### src/rtl/regfile_pkg.sv
// Shared types and helpers for the regfile_sb register file slice.
package regfile_pkg;

   // Sweep FSM: CLEAR zeroes the storage after reset, RUN is normal operation.
   typedef enum logic {
      CLEAR = 1'b0,
      RUN   = 1'b1
   } state_t;

   // Address width for n entries; at least one bit so ports never collapse to zero width.
   function automatic int unsigned clog2(input int unsigned n);
      int unsigned r;
      r = 0;
      while ((32'd1 << r) < n) begin
         r = r + 1;
      end
      return (r == 0) ? 1 : r;
   endfunction

endpackage

### src/rtl/regfile_sb_if.sv
// Decode/writeback bus of the register file: read ports, writeback, issue, status.
interface regfile_sb_if
   import regfile_pkg::*;
#(
   parameter int unsigned XLEN  = 32,
   parameter int unsigned NREGS = 32,
   parameter int unsigned NRP   = 2
);
   localparam int unsigned AW = clog2(NREGS);

   logic                  ready;
   logic [NRP-1:0]        re;
   logic [NRP*AW-1:0]     ra;
   logic [NRP*XLEN-1:0]   rdata;
   logic [NRP-1:0]        rbusy;
   logic                  stall;
   logic                  we;
   logic [AW-1:0]         wa;
   logic [XLEN-1:0]       wdata;
   logic                  iss_valid;
   logic [AW-1:0]         iss_rd;

   modport master (
      input  ready, rdata, rbusy, stall,
      output re, ra, we, wa, wdata, iss_valid, iss_rd
   );

   modport slave (
      output ready, rdata, rbusy, stall,
      input  re, ra, we, wa, wdata, iss_valid, iss_rd
   );

endinterface

### src/rtl/regfile_scoreboard.sv
// Busy-bit scoreboard: one pending-producer bit per register plus per-port hazard lookup.
module regfile_scoreboard
   import regfile_pkg::*;
#(
   parameter int unsigned NREGS = 32,
   parameter int unsigned NRP   = 2,
   parameter int unsigned AW    = clog2(NREGS)
) (
   input  logic              clk,
   input  logic              reset,
   input  logic              run,
   input  logic              wr_clr,
   input  logic              we,
   input  logic [AW-1:0]     wa,
   input  logic              iss_set,
   input  logic [AW-1:0]     iss_rd,
   input  logic [NRP-1:0]    re,
   input  logic [NRP*AW-1:0] ra,
   output logic [NRP-1:0]    rbusy_c
);

   logic [NREGS-1:0] busy;

   // Writeback clears, issue sets; issue is applied last so a new producer wins.
   always_ff @(posedge clk) begin
      if (!reset) begin
         busy <= '0;
      end else if (run) begin
         if (wr_clr) begin
            busy[wa] <= 1'b0;
         end
         if (iss_set) begin
            busy[iss_rd] <= 1'b1;
         end
      end
   end

   for (genvar g = 0; g < NRP; g++) begin : g_look
      logic [AW-1:0] a;
      logic          hit;

      assign a = ra[g*AW +: AW];

      // Busy source that is not being written back this very cycle.
      always_comb begin
         hit = 1'b0;
         if (32'(a) < NREGS) begin
            hit = busy[a];
         end
      end

      assign rbusy_c[g] = run & re[g] & hit & ~(we & (wa == a));
   end

endmodule

### src/rtl/regfile_sb.sv
// Integer register file with N read ports, bypassed writeback and busy-bit scoreboard.
module regfile_sb
   import regfile_pkg::*;
#(
   parameter int unsigned XLEN     = 32,
   parameter int unsigned NREGS    = 32,
   parameter int unsigned NRP      = 2,
   parameter bit          ZERO_REG = 1'b1
) (
   input logic         clk,
   input logic         reset,
   regfile_sb_if.slave bus
);

   localparam int unsigned AW = clog2(NREGS);

   state_t              state;
   state_t              state_nxt;
   logic [AW-1:0]       ptr;
   logic                ready_c;
   logic                sweep_c;
   logic                wr_legal_c;
   logic                iss_legal_c;
   logic [XLEN-1:0]     mem [NREGS];
   logic [NRP*XLEN-1:0] rdata_c;
   logic [NRP-1:0]      rbusy_c;

   // Address names a real, writable register (x0 excluded when hardwired).
   function automatic logic addr_ok(input logic [AW-1:0] a);
      return (32'(a) < NREGS) && !(ZERO_REG && (a == '0));
   endfunction

   // Sweep FSM state register.
   always_ff @(posedge clk) begin
      if (!reset) begin
         state <= CLEAR;
      end else begin
         state <= state_nxt;
      end
   end

   // Leave CLEAR on the cycle that zeroes the last entry.
   always_comb begin
      state_nxt = state;
      case (state)
         CLEAR: if (ptr == AW'(NREGS - 1)) state_nxt = RUN;
         RUN:   state_nxt = RUN;
         default: state_nxt = CLEAR;
      endcase
   end

   // FSM outputs: sweep write strobe in CLEAR, ready in RUN.
   always_comb begin
      ready_c = 1'b0;
      sweep_c = 1'b0;
      case (state)
         CLEAR:   sweep_c = 1'b1;
         RUN:     ready_c = 1'b1;
         default: sweep_c = 1'b1;
      endcase
   end

   // Sweep pointer restarts from zero on every reset.
   always_ff @(posedge clk) begin
      if (!reset) begin
         ptr <= '0;
      end else if (sweep_c) begin
         ptr <= ptr + AW'(1);
      end
   end

   assign wr_legal_c  = ready_c & bus.we & addr_ok(bus.wa);
   assign iss_legal_c = ready_c & bus.iss_valid & addr_ok(bus.iss_rd);

   // Storage: zeroed by the sweep, then written by legal writebacks.
   always_ff @(posedge clk) begin
      if (reset) begin
         if (sweep_c) begin
            mem[ptr] <= '0;
         end else if (wr_legal_c) begin
            mem[bus.wa] <= bus.wdata;
         end
      end
   end

   for (genvar g = 0; g < NRP; g++) begin : g_rd
      logic [AW-1:0]   a;
      logic [XLEN-1:0] d;

      assign a = bus.ra[g*AW +: AW];

      // Read mux: gated zero, then same-cycle writeback bypass, then array.
      always_comb begin
         d = '0;
         if (!ready_c || !bus.re[g] || !addr_ok(a)) begin
            d = '0;
         end else if (wr_legal_c && (bus.wa == a)) begin
            d = bus.wdata;
         end else begin
            d = mem[a];
         end
      end

      assign rdata_c[g*XLEN +: XLEN] = d;
   end

   regfile_scoreboard #(
      .NREGS (NREGS),
      .NRP   (NRP),
      .AW    (AW)
   ) u_sb (
      .clk     (clk),
      .reset   (reset),
      .run     (ready_c),
      .wr_clr  (wr_legal_c),
      .we      (bus.we),
      .wa      (bus.wa),
      .iss_set (iss_legal_c),
      .iss_rd  (bus.iss_rd),
      .re      (bus.re),
      .ra      (bus.ra),
      .rbusy_c (rbusy_c)
   );

   assign bus.ready = ready_c;
   assign bus.rdata = rdata_c;
   assign bus.rbusy = rbusy_c;
   assign bus.stall = |rbusy_c;

endmodule

### src/flat_wrapper.sv
// flat-port wrapper written by rule: the top's interface ports become plain ports
module regfile_sb_flat import regfile_pkg::*;
#(
   parameter int unsigned XLEN     = 32,
   parameter int unsigned NREGS    = 32,
   parameter int unsigned NRP      = 2,
   parameter bit          ZERO_REG = 1'b1
)
  (clk, reset, bus_ready, bus_rdata, bus_rbusy, bus_stall, bus_re, bus_ra, bus_we, bus_wa, bus_wdata, bus_iss_valid, bus_iss_rd);
  regfile_sb_if #(.XLEN(XLEN), .NREGS(NREGS), .NRP(NRP)) bus_i ();
  input logic clk;
  input logic reset;
  output wire logic [$bits(bus_i.ready)-1:0] bus_ready;
  output wire logic [$bits(bus_i.rdata)-1:0] bus_rdata;
  output wire logic [$bits(bus_i.rbusy)-1:0] bus_rbusy;
  output wire logic [$bits(bus_i.stall)-1:0] bus_stall;
  input wire logic [$bits(bus_i.re)-1:0] bus_re;
  input wire logic [$bits(bus_i.ra)-1:0] bus_ra;
  input wire logic [$bits(bus_i.we)-1:0] bus_we;
  input wire logic [$bits(bus_i.wa)-1:0] bus_wa;
  input wire logic [$bits(bus_i.wdata)-1:0] bus_wdata;
  input wire logic [$bits(bus_i.iss_valid)-1:0] bus_iss_valid;
  input wire logic [$bits(bus_i.iss_rd)-1:0] bus_iss_rd;
  assign bus_ready = bus_i.ready;
  assign bus_rdata = bus_i.rdata;
  assign bus_rbusy = bus_i.rbusy;
  assign bus_stall = bus_i.stall;
  assign bus_i.re = bus_re;
  assign bus_i.ra = bus_ra;
  assign bus_i.we = bus_we;
  assign bus_i.wa = bus_wa;
  assign bus_i.wdata = bus_wdata;
  assign bus_i.iss_valid = bus_iss_valid;
  assign bus_i.iss_rd = bus_iss_rd;
  regfile_sb #(.XLEN(XLEN), .NREGS(NREGS), .NRP(NRP), .ZERO_REG(ZERO_REG)) u_core (.clk(clk), .reset(reset), .bus(bus_i));
endmodule
### config.mk
export PLATFORM = ihp-sg13g2
export DESIGN_NAME = regfile_sb_flat
export DESIGN_NICKNAME = d
export VERILOG_FILES = /design/src/rtl/regfile_pkg.sv /design/src/rtl/regfile_sb_if.sv /design/src/rtl/regfile_scoreboard.sv /design/src/rtl/regfile_sb.sv /design/src/flat_wrapper.sv
export SDC_FILE = /design/constraint.sdc
export NUM_CORES = 1
export LEC_CHECK = 0
export ABC_CLOCK_PERIOD_IN_PS = 2900
export BUFFER_PORTS_ARGS = -buffer_cell sg13g2_buf_2
export CORE_MARGIN = 25
export CORE_UTILIZATION = 30
export CTS_BUF_LIST = sg13g2_buf_8
export CTS_CLUSTER_DIAMETER = 40
export CTS_CLUSTER_SIZE = 7
export DETAILED_ROUTE_END_ITERATION = 16
export PLACE_DENSITY = 0.48
export RECOVER_POWER = 25
export SLEW_MARGIN = 20
export SYNTH_ARGS = -nofsm -noshare
export SYNTH_HDL_FRONTEND = slang
export SYNTH_SLANG_ARGS = --single-unit
export TNS_END_PERCENT = 100
### constraint.sdc
create_clock -name clk -period 2.9 [get_ports clk]
set_input_delay 0.435 -clock clk [delete_from_list [all_inputs] [get_ports clk]]
set_output_delay 0.435 -clock clk [all_outputs]
set_load 0.05 [all_outputs]
==> results.ini, run 1 <==
[min_path]
worstHoldPathCells=3
hold_path.class=primary input to register
min_from=bus_iss_rd[3]
whs_endpoint=u_core.u_sb.busy[27]

[worst_setup_path]
crit_type=primary input to output pin
end_kind=output pin
reg2reg_from=u_core.state
cp.required_ns=2.47
r2r_slack_ns=0.18
reg2reg_depth=11
rr_endpoint=u_core.mem[27][13]
arrival_ns=2.41
critPathMaxFanout=7
start_kind=primary input

[global_route]
grt_pass1_wl_um=465000
antenna_found_initial=11
grt-ovfl-total=0
grt_use_total_pct=9.42
grt_pass1_vias=50700
grt_max_degree=17

[clock_tree]
h-tree-depth=6
numCtsBuffers=330
cts.clk_slew.worst_paths_ns=0.03
cts-root-buf=buf_8
cts_tree=done
clkSinkCount=1061
worstSkewPairLatency_ns=0.51
cts_buffer_depth=4

[synthesis]
synth_cell_type_count=37
yosys_warnings=1
syn_inst=5762
avgSynthCellArea_um2=20.2
synthTopCellsByArea=dfrbpq_1 45%, mux4_1 12%, o21ai_1 9.3%, buf_16 6.6%, nand2_2 6.6%
synth_area_um2=116000
ys_seq_area_share_pct=44.7
synth-main-ff-cell=dfrbpq_1
synth_top_area_share_pct=44.7
synth.largest_area_cell=dfrbpq_1
synth-seq-cells=1061

[timing]
fin_skew_ns=0.0143
fmax_ghz=0.352
final-hold-violation-count=0
drv_fanout=1
finalSetupViolCount=0
tns_ns=0
period_share_pct=98.1
slew_viol_final=0
grt_setup_unrepaired=yes
maxSlewHeadroom_pct=69.8
finalCriticalPeriod_ns=2.84
tightestPinTransition_ns=0.756
whs_ns=0.164

[cells_and_area]
nets=7788
fin_util_pct=34.3
fill_cells=24700
syn_to_final_growth_pct=13.7
drive_gt1_share_pct=21.0
antenna_cells=0

[floorplan]
boundaryPins=126
die_w_um=672
die_h_um=672
dieArea_um2=452000
core_um2=385000
rows=164
start_util_pct=30.2
nWellTaps=0

[pwr]
p_leak_nw=16500
ir_drop_v=0.00714
power_density_nw_per_um2=284

[detailed_routing]
viasPerCell=6.49
ant_nets=0
wl_per_cell_um=43.1
drcViolationCount=0
drt_iter0_markers=3642
totalWireLength_um=340000
dr.pass1.iters=7
vias=51300

[placed_design]
gp_congestion=0.489
dp.final_hpwl_um=270000
io_buffer_count=125

[run_status]
violations=fanout limit
status=finished with violations

[flow_run]
maxCapViolations=0

per-layer routing:
metal / routed length, um / vias up / part of all wire [%] / GRT usage (%)
Metal2: 175000 / 24800 / 51 / 22.8
Metal5: 320 / - / 0.094 / 0.0133
Metal1: - / 24900 / - / -
Metal4: 16900 / 20 / 5.0 / 0.450
Metal3: 149000 / 1582 / 44 / 15.1
timing repair:
item / CTS / global route
resized for setup: 15 / 21
hold endpoints to repair: 0 / 0
endpoints found under the setup margin: 6 / 17
setup buffers: 1 / 3
pin swaps: 4 / 6
hold buffers: 0 / 0
layout by cell type (no fill, tap or decap), types with 10 or more instances in the layout:
cell type  count
a21oi_1      119
a221oi_1      50
a22oi_1      124
and2_1        49
buf_1        743
buf_2        335
buf_4         84
buf_8        462
dfrbpq_1    1060
inv_1         60
inv_2         41
inv_4         34
mux2_1       282
mux4_1       373
nand2_1      548
nand2_2      684
nand2b_1      97
nand3_1       96
nand4_1       56
nor2_1       143
nor2b_1       45
nor3_1        29
nor4_1        26
o21ai_1     1196
or2_1         47
or3_1         14
tiehi       1061
xnor2_1       10
worst max-delay path: stages:
cell,delay [ns]
buf_2,0.15
inv_1,0.45
buf_4,0.32
a21oi_1,0.07
a22oi_1,0.18
o21ai_1,0.10
o21ai_1,0.38
buf_2,0.18
buf_4,0.13
state kept, by name, summed over array words and instances (netlist names):
signal,cells
u_core.state,1
u_core.mem,1024
u_core.u_sb.busy,31
u_core.ptr,5
how the worst max path moves through the flow:
stage | slack [ns] | start | end
after floorplan | 0.32 | bus_ra[1] | bus_stall
after global placement | -0.15 | bus_ra[3] | bus_rdata[17]
after detailed placement | -0.12 | bus_ra[3] | bus_rdata[17]
after CTS | 0.0002 | bus_ra[2] | bus_rdata[17]
after global routing | -0.02 | bus_ra[2] | bus_rdata[17]
final | 0.06 | bus_ra[4] | bus_rdata[17]
cell families after synthesis:
kind of cell	count (synthesis)	share of synthesized area, %
compound gates	1493	12.1
xor+xnor	14	0.175
buf+inv	681	11.6
flops	1061	44.7
mux	655	16.6
other cells	1	0.00624
simple gates	1857	14.8
synthesized netlist by cell type (all sizes together), types with 56 or more instances:
cell / n
a21oi: 121
a22oi: 124
buf: 661
dfrbpq: 1061
mux2: 282
mux4: 373
nand2: 1232
nand2b: 97
nand3: 96
nand4: 56
nor2: 145
o21ai: 1196
where the power goes:
| group | switching, mW | internal (mW) | total [mW] |
|---|---|---|---|
| Combinational | 1.11 | 0.946 | 2.05 |
| Sequential | 0.0156 | 19.8 | 19.9 |
| Clock | 5.52 | 10.1 | 15.6 |
| Total | 6.65 | 30.9 | 37.6 |
cell type report:
cell class	instances	area [um2]	share of cell area, %
Sequential cell	1061	52000	39.3
Multi-Input combinational cell	4019	50700	38.4
Timing Repair Buffer	1237	11500	8.71
Clock buffer	391	9220	6.98
Tie cell	1061	7700	5.83
Clock inverter	115	885	0.670
Inverter	20	109	0.0824
through the flow:
step	power (mW)	area, um2	setup WS (ns)	cells
detailed placement	22.0	122000	-0.119	7394
global route	38.4	132000	-0.0188	7904
floorplan	21.4	124000	0.317	6822
finish	37.6	132000	0.0553	7904
global placement	22.0	122000	-0.150	7394
CTS	37.5	132000	0.000249	7901
Note: power is estimated with default switching activity, not from simulation.
==> run 2, diff against run 1 <==
--- a/config.mk
+++ b/config.mk
@@ -18,5 +18,6 @@
 export SLEW_MARGIN = 20
 export SYNTH_ARGS = -nofsm -noshare
 export SYNTH_HDL_FRONTEND = slang
+export SYNTH_HIERARCHICAL = 1
 export SYNTH_SLANG_ARGS = --single-unit
 export TNS_END_PERCENT = 100
==> results.ini, run 2 <==
[cells_and_area]
fin_util_pct=35.2
layout_common_cells=1,210 x mux2_1, 1,062 x dfrbpq_1, 1,062 x tiehi, 573 x buf_1, 438 x buf_8
syn_to_final_growth_pct=16.2
layout.cells.non_filler=7005
largest_reg_flops=1024
fill_cells=23400
nets=6898
drive_gt1_share_pct=13.0
mostFrequentLayoutCell=mux2_1
largest_registers=u_core/mem x1024, u_core/u_sb/busy x32, u_core/ptr x5
antenna_cells=0
regMostFlops=u_core/mem

[floorplan]
die_w_um=663
die_h_um=663
dieArea_um2=440000
rows=161
start_util_pct=30.3
nWellTaps=0
core_um2=373000
boundaryPins=126

[placed_design]
gp_congestion=0.495
numPlacedInstances=6497
io_buffer_count=125
dp.final_hpwl_um=243000
pre_cts_slack_ns=-0.0411

[pwr]
switching_share_pct=17.8
ir_drop_v=0.00966
p_clk_share_pct=40.1
power_density_nw_per_um2=286
intPower_mw=30.7
p_leak_nw=15800
power.net_switching_mw=6.68
p_seq_share_pct=53.9
comb_power_share_pct=6.1

[worst_setup_path]
end_kind=output pin
rr_endpoint=u_core/mem[12][31]
critPathMaxFanout=6
critical_path.endpoint=bus_rdata[27]
reg2reg_from=u_core/state
crit_type=primary input to output pin
crit_start=bus_ra[2]
cp.required_ns=2.47
start_kind=primary input
reg2reg_depth=11
arrival_ns=2.35
r2r_slack_ns=0.26

[clock_tree]
cts_buffer_depth=4
numCtsBuffers=325
cts-root-buf=buf_8
cts.clk_slew.worst_paths_ns=0.03
cts_tree=done
h-tree-depth=6
worstSkewPairLatency_ns=0.51
clkSinkCount=1062

[detailed_routing]
wl_metal3_um=142000
vias=45300
drcViolationCount=0
dr.pass1.iters=5
highest_layer=Metal5
viasPerCell=6.47
wl_metal4_um=9660
totalWireLength_um=317000
drt_iter0_markers=2862
ant_nets=0
wl_per_cell_um=45.2
metal2_length_um=165000

[synthesis]
ys_seq_area_share_pct=46.1
synth_area_um2=113000
synth-seq-cells=1062
synth_common_cells=1,210 x mux2_1, 1,062 x dfrbpq_1, 410 x nand2_1
synth_most_common_cell=mux2_1
yosys_warnings=5
synth-main-ff-cell=dfrbpq_1
synth_top_area_share_pct=46.1
synthTopCellsByArea=dfrbpq_1 46%, mux2_1 19%, mux4_1 12%, nand2_1 2.6%, buf_8 2.1%
synth_cell_type_count=37
avgSynthCellArea_um2=22.6
syn_inst=5003
synth.largest_area_cell=dfrbpq_1

[timing]
tightestPinTransition_ns=1.40
fin_skew_ns=0.0168
finalSetupViolCount=0
slew_viol_final=0
drv_fanout=1
grt_setup_unrepaired=no
final-hold-violation-count=0
maxSlewHeadroom_pct=44.2
finalCriticalPeriod_ns=2.78
setup_slack_ns=0.120
fmax_ghz=0.360
period_share_pct=95.9

[min_path]
hold_path.class=primary input to register
min_from=bus_wdata[13]

[flow_run]
maxCapViolations=0

[run_status]
status=finished with violations
violations=fanout limit

[global_route]
grt_use_total_pct=9.02
grt_pass1_vias=47200
grt_max_degree=17
grt-ovfl-total=0
antenna_found_initial=11
grt_pass1_wl_um=438000

[run 2: final cells by class]
| type | count | area (um2) | share of cell area (%) |
|---|---|---|---|
| sequential | 1062 | 52000 | 39.7 |
| multi-input combinational | 3203 | 51100 | 39.0 |
| timing repair buffer | 1044 | 9890 | 7.54 |
| clock buffer | 372 | 8770 | 6.69 |
| tie | 1062 | 7710 | 5.88 |
| clock inverter | 120 | 856 | 0.653 |
| inverter | 142 | 778 | 0.594 |
[run 2: timing repair]
action	CTS	global route
hold endpoints to repair	2	29
endpoints found under the setup margin	31	15
gates resized for setup	1	3
setup buffers	0	1
pin swaps	0	1
hold buffers	1	14
[run 2: kinds of logic (layout without fill, tap and decap cells)]
kind of cell,Yosys count,after routing,share of synthesized area [%]
simple gates,1147,1147,9.11
xor+xnor,24,24,0.309
buf+inv,736,1678,8.45
other cells,2,1062,0.0129
compound gates,480,480,5.01
mux,1552,1552,31.0
flops,1062,1062,46.1
[run 2: per-layer routing]
metal   GRT usage (%)  up-vias
Metal2           21.7    22000
Metal3           14.7     1025
Metal1              -    22300
Metal5         0.0212        -
Metal4          0.243       24
[run 2: worst min path at each step]
stage          depth (start not counted)            endpoint
2_1_floorplan                          1   u_core/mem[0][10]
3_3_place_gp                           1   u_core/mem[0][14]
3_5_place_dp                           1   u_core/mem[0][14]
4_1_cts                                3  u_core/mem[11][12]
5_1_grt                                3   u_core/mem[3][10]
6_report                               3   u_core/mem[1][13]
[run 2: worst max-delay path, cell delays in order]
cell	delay [ns]
buf_2	0.15
buf_4	0.16
nor2b_1	0.26
nor2b_1	0.37
buf_2	0.28
a221oi_1	0.15
nand3_1	0.16
a21o_1	0.20
buf_2	0.18
[run 2: per-stage QoR]
step / hold slack (ns) / TNS, ns / power (mW) / cell area [um2]
floorplan: 0.264 / 0 / 21.9 / 121000
global placement: 0.274 / -0.0319 / 22.6 / 122000
detailed placement: 0.277 / -0.0497 / 22.6 / 122000
CTS: 0.00411 / 0 / 37.4 / 131000
global route: 0.00159 / 0 / 38.4 / 131000
finish: 0.168 / 0 / 37.4 / 131000
[run 2: power by group through the flow]
stage / logic, mW / registers [mW] / clock network [mW]
6_report: 2.28 / 20.2 / 15.0
2_1_floorplan: 1.62 / 20.3 / 0
4_1_cts: 2.25 / 20.2 / 15.0
3_3_place_gp: 2.24 / 20.3 / 0
3_5_place_dp: 2.24 / 20.3 / 0
5_1_grt: 2.44 / 20.2 / 15.8
==> run 3, diff against run 2 <==
--- a/config.mk
+++ b/config.mk
@@ -6,7 +6,7 @@
 export NUM_CORES = 1
 export LEC_CHECK = 0
 export ABC_CLOCK_PERIOD_IN_PS = 2900
-export BUFFER_PORTS_ARGS = -buffer_cell sg13g2_buf_2
+export BUFFER_PORTS_ARGS = -buffer_cell sg13g2_buf_4
 export CORE_MARGIN = 25
 export CORE_UTILIZATION = 30
 export CTS_BUF_LIST = sg13g2_buf_8
==> results.ini, run 3 (synthesized netlist as in run 2, its figures left out) <==
[cells_and_area]
mostFrequentLayoutCell=mux2_1
layout.cells.non_filler=7010
nets=6897
largest_reg_flops=1024
largest_registers=u_core/mem x1024, u_core/u_sb/busy x32, u_core/ptr x5
layout_common_cells=1,210 x mux2_1, 1,062 x dfrbpq_1, 1,062 x tiehi, 550 x buf_1, 454 x buf_8
drive_gt1_share_pct=13.3
regMostFlops=u_core/mem
syn_to_final_growth_pct=17.3
final_cell_area_um2=132000

[floorplan]
boundaryPins=126
core_um2=373000
dieArea_um2=440000
die_h_um=663
die_w_um=663
rows=161
start_util_pct=30.3
nWellTaps=0

[timing]
maxSlewHeadroom_pct=69.4
whs_ns=0.159
tightestPinTransition_ns=0.768
slew_viol_final=0
grt_setup_unrepaired=no
drv_fanout=1
finalSetupViolCount=0
final-hold-violation-count=0
fmax_ghz=0.355
fin_skew_ns=0.0119
period_share_pct=97.2
setup_slack_ns=0.0824
finalCriticalPeriod_ns=2.82

[placed_design]
gp_congestion=0.477
io_buffer_count=125
numPlacedInstances=6479
placed_area_um2=122000
dp.final_hpwl_um=248000
pre_cts_slack_ns=-0.179

[worst_setup_path]
cpMostUsedCell=buf_4
r2r_slack_ns=0.25
rr_endpoint=u_core/mem[11][19]
arrival_ns=2.38
cp.required_ns=2.47
crit_type=primary input to output pin
cpMaxStageDelayCell=a221oi_1
reg2reg_from=u_core/state
crit_family=buffers and inverters
path_buf_inv=7
crit_path_max_incr_delay_ns=0.33
start_kind=primary input
end_kind=output pin
reg2reg_depth=10
critPathMaxFanout=8
worstPathCellList=buf_4 -> buf_4 -> buf_4 -> nor2_1 -> buf_4 -> buf_4 -> nand3_1 -> and4_1 -> a221oi_1 -> buf_1 -> a21o_1 -> buf_4

[detailed_routing]
ant_nets=0
dr.pass1.iters=4
totalWireLength_um=322000
drt_iter0_markers=3023
drcViolationCount=0
wl_per_cell_um=45.9
viasPerCell=6.45
vias=45200

[clock_tree]
cts_buffer_depth=4
cts.clk_slew.worst_paths_ns=0.03
clkSinkCount=1062
worstSkewPairLatency_ns=0.52
cts-root-buf=buf_8
numCtsBuffers=328
h-tree-depth=6
cts_tree=done

[min_path]
hold_path.class=primary input to register
worstHoldPathCells=3
min_from=bus_wdata[13]
whs_endpoint=u_core/mem[9][13]

[pwr]
power.net_switching_mw=6.76
p_leak_nw=15800
p_clk_share_pct=40.5
power_density_nw_per_um2=286
ir_drop_v=0.00452
p_seq_share_pct=53.4
finalPower_mw=37.8
switching_share_pct=17.9
comb_power_share_pct=6.1
intPower_mw=31.0

[global_route]
grt-ovfl-total=0
grt_pass1_vias=46900
grt_pass1_wl_um=442000
grt_max_degree=17
antenna_found_initial=5
grt_use_total_pct=9.15

[run_status]
status=finished with violations
violations=fanout limit

[flow_run]
maxCapViolations=0

[run 3: what timing repair did]
action | CTS | global route
hold buffers | 19 | 10
hold endpoints to repair | 52 | 30
setup buffers | 0 | 1
gates resized for setup | 6 | 15
pin swaps | 2 | 6
gates cloned | 0 | 0
endpoints found under the setup margin | 28 | 24
[run 3: power by group through the flow]
| stage | logic, mW | clock network, mW | registers (mW) |
|---|---|---|---|
| after global routing | 2.48 | 16.0 | 20.2 |
| after CTS | 2.29 | 15.3 | 20.2 |
| after detailed placement | 2.26 | 0 | 20.3 |
| final | 2.32 | 15.3 | 20.2 |
| after global placement | 2.26 | 0 | 20.3 |
| after floorplan | 1.62 | 0 | 20.3 |
[run 3: layer usage]
| layer | vias up | global-route usage [%] | wire length [um] |
|---|---|---|---|
| Metal1 | 22300 | - | - |
| Metal5 | - | 0 | 85 |
| Metal3 | 956 | 15.0 | 144000 |
| Metal4 | 10 | 0.158 | 9290 |
| Metal2 | 21900 | 22.1 | 168000 |
[run 3: worst max-delay path by stage]
stage	startpoint	to	slack, ns	depth (start not counted)
after global routing	bus_ra[2]	bus_rdata[10]	0.003	11
after detailed placement	bus_ra[2]	bus_rdata[20]	-0.18	10
final	bus_ra[2]	bus_rdata[27]	0.08	12
after floorplan	bus_ra[0]	bus_rdata[14]	0.80	9
after global placement	bus_ra[2]	bus_rdata[20]	-0.18	10
after CTS	bus_ra[1]	bus_rdata[20]	0.03	11
[run 3: tightest hold or removal path, stage by stage]
cell     delay, ns
buf_4         0.10
nand2_1       0.05
o21ai_1       0.04
[run 3: cell type report]
type                            instances  area [um2]
Fill cell                           23200      240000
Sequential cell                      1062       52000
Multi-Input combinational cell       3203       51100
Timing Repair Buffer                 1040       10800
Clock buffer                          381        8990
Tie cell                             1062        7710
Clock inverter                        119         873
Inverter                              142         778
Antenna cell                            1        5.44
[run 3: stage by stage]
step / util [%] / setup TNS, ns
6_report: 35.5 / 0
5_1_grt: 35.5 / 0
4_1_cts: 35.6 / 0
3_5_place_dp: 32.8 / -0.405
3_3_place_gp: 32.8 / -0.443
2_1_floorplan: - / 0
